--- src/rtl/minitb_ahb_pkg.sv ---
// Shared AHB-lite types for the miniTB slave memory and master BFM.
package minitb_ahb_pkg;

    typedef enum logic [1:0] {
        IDLE   = 2'b00,
        BUSY   = 2'b01,
        NONSEQ = 2'b10,
        SEQ    = 2'b11
    } htrans_t;

    typedef enum logic [1:0] {
        OKAY  = 2'b00,
        ERROR = 2'b01,
        RETRY = 2'b10,
        SPLIT = 2'b11
    } hresp_t;

    typedef enum logic [1:0] {
        ADDR,
        WAIT,
        ERR1,
        ERR2
    } slave_state_t;

    // Width of the wait-state counter (waitStates range 0..15).
    localparam int unsigned WAIT_CNT_W = 4;

    // Index width for a memory of n words; never narrower than one bit.
    function automatic int unsigned idx_width(input int unsigned n);
        return (n > 1) ? $clog2(n) : 1;
    endfunction

endpackage

--- src/rtl/minitb_ahb_slave_ram.sv ---
// Word array with one synchronous write port and one registered read port.
// A read issued on the same edge as a write to the same index returns the
// new write data; an out-of-range read (hit=0) loads zero.
module minitb_ahb_slave_ram
    import minitb_ahb_pkg::*;
#(
    parameter int unsigned dataWidth = 32,
    parameter int unsigned depth     = 16,
    parameter int unsigned idxWidth  = 4
) (
    input  logic                 clk,
    input  logic                 rst,
    input  logic                 wr_en,
    input  logic [idxWidth-1:0]  wr_idx,
    input  logic [dataWidth-1:0] wr_data,
    input  logic                 rd_en,
    input  logic                 rd_hit,
    input  logic [idxWidth-1:0]  rd_idx,
    output logic [dataWidth-1:0] rd_data
);

    // Contents survive reset; they only start from zero.
    logic [dataWidth-1:0] mem [depth] = '{default: '0};

    // Write port: commits at the end of a completing write data phase.
    always_ff @(posedge clk) begin
        if (wr_en) begin
            mem[wr_idx] <= wr_data;
        end
    end

    // Read port: captured on address accept, held until the next read accept.
    always_ff @(posedge clk) begin
        if (rst) begin
            rd_data <= '0;
        end else if (rd_en) begin
            if (!rd_hit) begin
                rd_data <= '0;
            end else if (wr_en && (wr_idx == rd_idx)) begin
                rd_data <= wr_data;
            end else begin
                rd_data <= mem[rd_idx];
            end
        end
    end

endmodule

--- src/rtl/minitb_ahb_slave_mem.sv ---
// AHB-lite slave memory: registers the address phase, completes the data
// phase after waitStates stall cycles, and answers out-of-range addresses
// with a two-cycle ERROR response.
module minitb_ahb_slave_mem
    import minitb_ahb_pkg::*;
#(
    parameter int unsigned addrWidth  = 8,
    parameter int unsigned dataWidth  = 32,
    parameter int unsigned depth      = 16,
    parameter int unsigned waitStates = 0
) (
    input  logic                 hclk,
    input  logic                 hreset,
    input  logic                 hsel,
    input  logic [1:0]           htrans,
    input  logic [addrWidth-1:0] haddr,
    input  logic                 hwrite,
    input  logic [dataWidth-1:0] hwdata,
    output logic [dataWidth-1:0] hrdata,
    output logic                 hready,
    output logic [1:0]           hresp
);

    localparam int unsigned           IDX_W     = idx_width(depth);
    localparam logic [addrWidth:0]    DEPTH_LIM = (addrWidth + 1)'(depth);
    localparam logic [WAIT_CNT_W-1:0] WAIT_INIT = WAIT_CNT_W'(waitStates);

    slave_state_t          state_q;
    slave_state_t          state_d;
    logic [WAIT_CNT_W-1:0] cnt_q;
    logic [WAIT_CNT_W-1:0] cnt_d;

    logic [IDX_W-1:0] addr_q;
    logic             write_q;
    logic             inrange_q;
    logic             pending_q;

    logic             is_xfer;
    logic             accept;
    logic             in_range;
    logic             commit;
    logic [IDX_W-1:0] idx;

    assign is_xfer  = htrans_t'(htrans) inside {NONSEQ, SEQ};
    assign accept   = hready && hsel && is_xfer;
    assign in_range = ({1'b0, haddr} < DEPTH_LIM);
    assign idx      = haddr[IDX_W-1:0];
    assign commit   = hready && pending_q && write_q && inrange_q && !hreset;

    // Bus response decoded from the registered state only.
    always_comb begin
        hready = 1'b1;
        hresp  = OKAY;
        case (state_q)
            WAIT: begin
                hready = 1'b0;
            end
            ERR1: begin
                hready = 1'b0;
                hresp  = ERROR;
            end
            ERR2: begin
                hresp  = ERROR;
            end
            default: begin
            end
        endcase
    end

    // Next-state and wait counter; ERR2 may accept a new address like ADDR.
    always_comb begin
        state_d = state_q;
        cnt_d   = cnt_q;
        case (state_q)
            ADDR, ERR2: begin
                state_d = ADDR;
                if (accept) begin
                    if (!in_range) begin
                        state_d = ERR1;
                    end else if (WAIT_INIT != '0) begin
                        state_d = WAIT;
                        cnt_d   = WAIT_INIT;
                    end
                end
            end
            WAIT: begin
                cnt_d = cnt_q - WAIT_CNT_W'(1);
                if (cnt_q <= WAIT_CNT_W'(1)) begin
                    state_d = ADDR;
                end
            end
            ERR1: begin
                state_d = ERR2;
            end
            default: begin
                state_d = ADDR;
            end
        endcase
    end

    // State and counter registers.
    always_ff @(posedge hclk) begin
        if (hreset) begin
            state_q <= ADDR;
            cnt_q   <= '0;
        end else begin
            state_q <= state_d;
            cnt_q   <= cnt_d;
        end
    end

    // Address-phase capture; a data phase is pending until an hready-high edge.
    always_ff @(posedge hclk) begin
        if (hreset) begin
            pending_q <= 1'b0;
            addr_q    <= '0;
            write_q   <= 1'b0;
            inrange_q <= 1'b0;
        end else if (hready) begin
            pending_q <= accept;
            if (accept) begin
                addr_q    <= idx;
                write_q   <= hwrite;
                inrange_q <= in_range;
            end
        end
    end

    minitb_ahb_slave_ram #(
        .dataWidth (dataWidth),
        .depth     (depth),
        .idxWidth  (IDX_W)
    ) u_ram (
        .clk     (hclk),
        .rst     (hreset),
        .wr_en   (commit),
        .wr_idx  (addr_q),
        .wr_data (hwdata),
        .rd_en   (accept && !hwrite),
        .rd_hit  (in_range),
        .rd_idx  (idx),
        .rd_data (hrdata)
    );

endmodule

--- config.mk ---
export PLATFORM = asap7
export DESIGN_NAME = minitb_ahb_slave_mem
export DESIGN_NICKNAME = d
export VERILOG_FILES = /design/src/rtl/minitb_ahb_pkg.sv /design/src/rtl/minitb_ahb_slave_ram.sv /design/src/rtl/minitb_ahb_slave_mem.sv
export SDC_FILE = /design/constraint.sdc
export NUM_CORES = 1
export LEC_CHECK = 0
export ABC_AREA = 1
export BUFFER_PORTS_ARGS = -buffer_cell BUFx2_ASAP7_75t_R
export CORE_MARGIN = 1
export CORE_UTILIZATION = 45
export CORNER = TC
export DETAILED_ROUTE_END_ITERATION = 12
export GPL_ROUTABILITY_DRIVEN = 0
export HOLD_SLACK_MARGIN = 6.0
export PLACE_DENSITY = 0.68
export REMOVE_ABC_BUFFERS = 1
export SLEW_MARGIN = 10
export SYNTH_ARGS = -nofsm -noshare
export SYNTH_HDL_FRONTEND = slang
export SYNTH_SLANG_ARGS = --single-unit
--- constraint.sdc ---
# times in ps, capacitances in fF
create_clock -name hclk -period 820 [get_ports hclk]
set_input_delay 82 -clock hclk [delete_from_list [all_inputs] [get_ports hclk]]
set_output_delay 82 -clock hclk [all_outputs]
set_load 5 [all_outputs]
==> results.py <==
metrics = {
    "worst_setup_path": {
        "crit_buf_inv": 1,
        "crit_family": "simple AND/OR/NAND/NOR gates",
        "cp-start-kind": "register",
        "required_ps": 899,
        "crit_slowest_cell": "NAND2x1",
        "r2r_slack_ps": 259,
        "r2r_cells": 6,
        "r2r_end": "u_ram.mem[3][12]",
        "cp_cell_sequence": "XOR2x2 -> NOR2x2 -> AND3x1 -> NAND2x1 -> BUFx3 -> OAI21x1",
        "cp_max_fo": 31,
        "slowest_delay_ps": 143,
        "critPathCaptureType": "register",
        "path_class": "register to register",
        "r2r_start": "state_q[0]",
        "arrival_ps": 641,
        "crit_cells": 6,
    },
    "clocking": {
        "clk_pin_slew_ps": 18,
        "numCtsBuffers": 30,
        "cts.sinks": 557,
        "cts_resized": 0,
        "cts_root_buf": "BUFx8",
        "cts_tree": "built",
        "htree_levels": 1,
        "clockBufferDepth": 3,
        "clkLatencyLatePin_ps": 105,
    },
    "worst_hold_path": {
        "hold_depth": 4,
        "worstHoldPathType": "primary input to register",
        "hold_end": "u_ram.rd_data[22]",
        "hold_start": "hwdata[22]",
    },
    "yosys": {
        "synthFlopType": "DFFHQNx1",
        "synthXorXnorAreaFrac": 0.00183,
        "postSynthAreaPerCell_um2": 0.131,
        "syn-cell-area_um2": 439,
        "synthDistinctLibCells": 29,
        "synthSimpleGateAreaFrac": 0.104,
        "yosys_register_bits": 557,
        "yosys.area_share.adder": 0,
        "synth_comb_area_leader": "compound AO/OA/AOI/OAI gates",
        "synth_compound_area_frac": 0.408,
        "synthCells": 3347,
        "async_reset_ff_frac": 0,
        "yosysSeqAreaShare": 0.370,
        "yosys_warnings": 1,
    },
    "placement": {
        "place_ws_ps": 262,
        "postPlaceCellArea_um2": 423,
        "dp_hpwl_um": 4890,
        "portBuffers": 78,
        "dp.cells": 3435,
    },
    "global_routing": {
        "grt_max_degree": 117,
        "grt_pass1_vias": 24800,
        "grt_pass1_wl_um": 14000,
        "grt_overflow": 0,
        "grt_usage": 0.0995,
    },
    "power": {
        "power_mw": 1.60,
        "p_per_area_nw_per_um2": 3640,
        "peakVddDrop_mv": 2.23,
        "p_leak_nw": 398,
    },
    "timing": {
        "fin_crit_sh": 0.685,
        "slew_headroom": 0.0653,
        "tightestPinTransition_ps": 299,
        "clock_skew_ps": 13.4,
        "final-max-slew-violation-count": 0,
        "rsz0062_at_grt": "no",
        "fin_crit_ps": 561,
        "setup_viol": 0,
        "max_freq_mhz": 1780,
        "hold_viol_final": 0,
        "finalWorstSetupSlack_ps": 259,
    },
    "cells_and_area": {
        "fin_nets": 3259,
        "regArea_um2": 162,
        "drive_gt1_frac": 0.124,
        "multi_input_area_um2": 225,
        "layout_common_cells": "OAI21x1 (1,128), DFFHQNx1 (557), INVx1 (372)",
        "layout_commonest_cell": "OAI21x1",
        "fill_cells": 4811,
        "finalNonFillerCells": 3521,
        "n_antenna_cell": 0,
        "final_cell_area_um2": 439,
        "syn2layout_area_growth_pct": -0.00319,
    },
    "floorplan": {
        "die_w_um": 33.2,
        "core_um2": 967,
        "die_h_um": 33.2,
        "core.rowCount": 115,
        "dieArea_um2": 1100,
        "ios": 81,
        "start_util": 0.453,
    },
    "route": {
        "post-route-drc-count": 0,
        "vias": 28200,
        "viasPerCell": 8.01,
        "ant_nets": 0,
        "drtIter0Drc": 336,
        "wl_m4_um": 696,
        "wl_m3_um": 4620,
        "wl_m2_um": 3830,
        "wl_per_cell_um": 2.64,
        "drt_pass1_iterations": 4,
        "wirelength_um": 9280,
    },
    "run_status": {
        "status": "finished clean",
    },
    "flow_run": {
        "drv_cap": 0,
    },
}
## worst max-delay path by stage
stage / start / slack [ps] / endpoint
2_1_floorplan: haddr[1] / -389 / u_ram.rd_data[0]
3_3_place_gp: hreset / 256 / u_ram.mem[3][12]
3_5_place_dp: hreset / 262 / u_ram.mem[3][12]
4_1_cts: state_q[0] / 275 / u_ram.mem[3][3]
5_1_grt: state_q[0] / 250 / u_ram.mem[3][14]
6_report: state_q[0] / 259 / u_ram.mem[3][12]
## state kept, by name (all words and copies together), names as in the netlist
register / flops
write_q: 1
inrange_q: 1
u_ram.mem: 512
addr_q: 4
pending_q: 1
cnt_q: 4
u_ram.rd_data: 32
state_q: 2
## cells by family (layout without fill, tap and decap cells)
family | after synthesis | count (layout)
AO/OA/AOI/OAI | 1575 | 1575
XOR/XNOR | 5 | 5
buffers and inverters | 697 | 583
flip-flops | 557 | 557
other | 1 | 1
AND/OR/NAND/NOR | 512 | 512
## cell usage after synthesis (12+ instances only)
library cell	instances	area share
BUFx3	35	0.0070
OAI21x1	1128	0.30
AOI211x1	64	0.026
BUFx4f	12	0.0032
BUFx6f	63	0.021
AOI21x1	93	0.025
AO21x1	281	0.056
NOR2x1	155	0.031
INVx1	379	0.038
NAND2x1	174	0.035
BUFx12f	28	0.017
AND2x2	159	0.032
DFFHQNx1	557	0.37
BUFx2	175	0.029
## tightest hold or removal path, cell delays in order
cell	delay (ps)
BUFx2	15
BUFx2	19
OAI21x1	12
OAI21x1	9
## metal layers
metal  vias up  part of all wire  track usage
M1       10700                 -            -
M2       16200              0.41        0.249
M3        1184              0.50        0.209
M4         113             0.075       0.0117
M5           0             0.014       0.0104
M6           0                 0            0
M7           -                 0            0
## cell type report
class	count	share of cell area
inverter	380	0.0385
multi-input combinational	2092	0.514
timing repair buffer	151	0.0288
sequential	557	0.370
clock inverter	6	0.00106
tap	288	0.0191
clock buffer	46	0.0282
tie	1	0.0000997
## what timing repair did
action | in CTS | in global routing
setup endpoints to repair | 0 | 0
hold buffers | 34 | 0
hold endpoints to repair | 34 | 0
setup buffers | 0 | 0
## where the power goes
part	switching, mW	internal (mW)	leakage [nW]
clock network	0.284	0.320	19.7
logic	0.127	0.0504	258
registers	0.00369	0.812	120
total	0.414	1.18	398
## metrics by stage
stage | setup TNS (ps) | util | hold WS, ps
after floorplan | -12599 | - | 57.1
after CTS | 0 | 0.453 | 11.4
after global placement | 0 | 0.438 | 58.5
after detailed placement | 0 | 0.438 | 59.4
after global routing | 0 | 0.453 | 11.6
final | 0 | 0.453 | 18.5
Power figures use the tool's default switching activity.
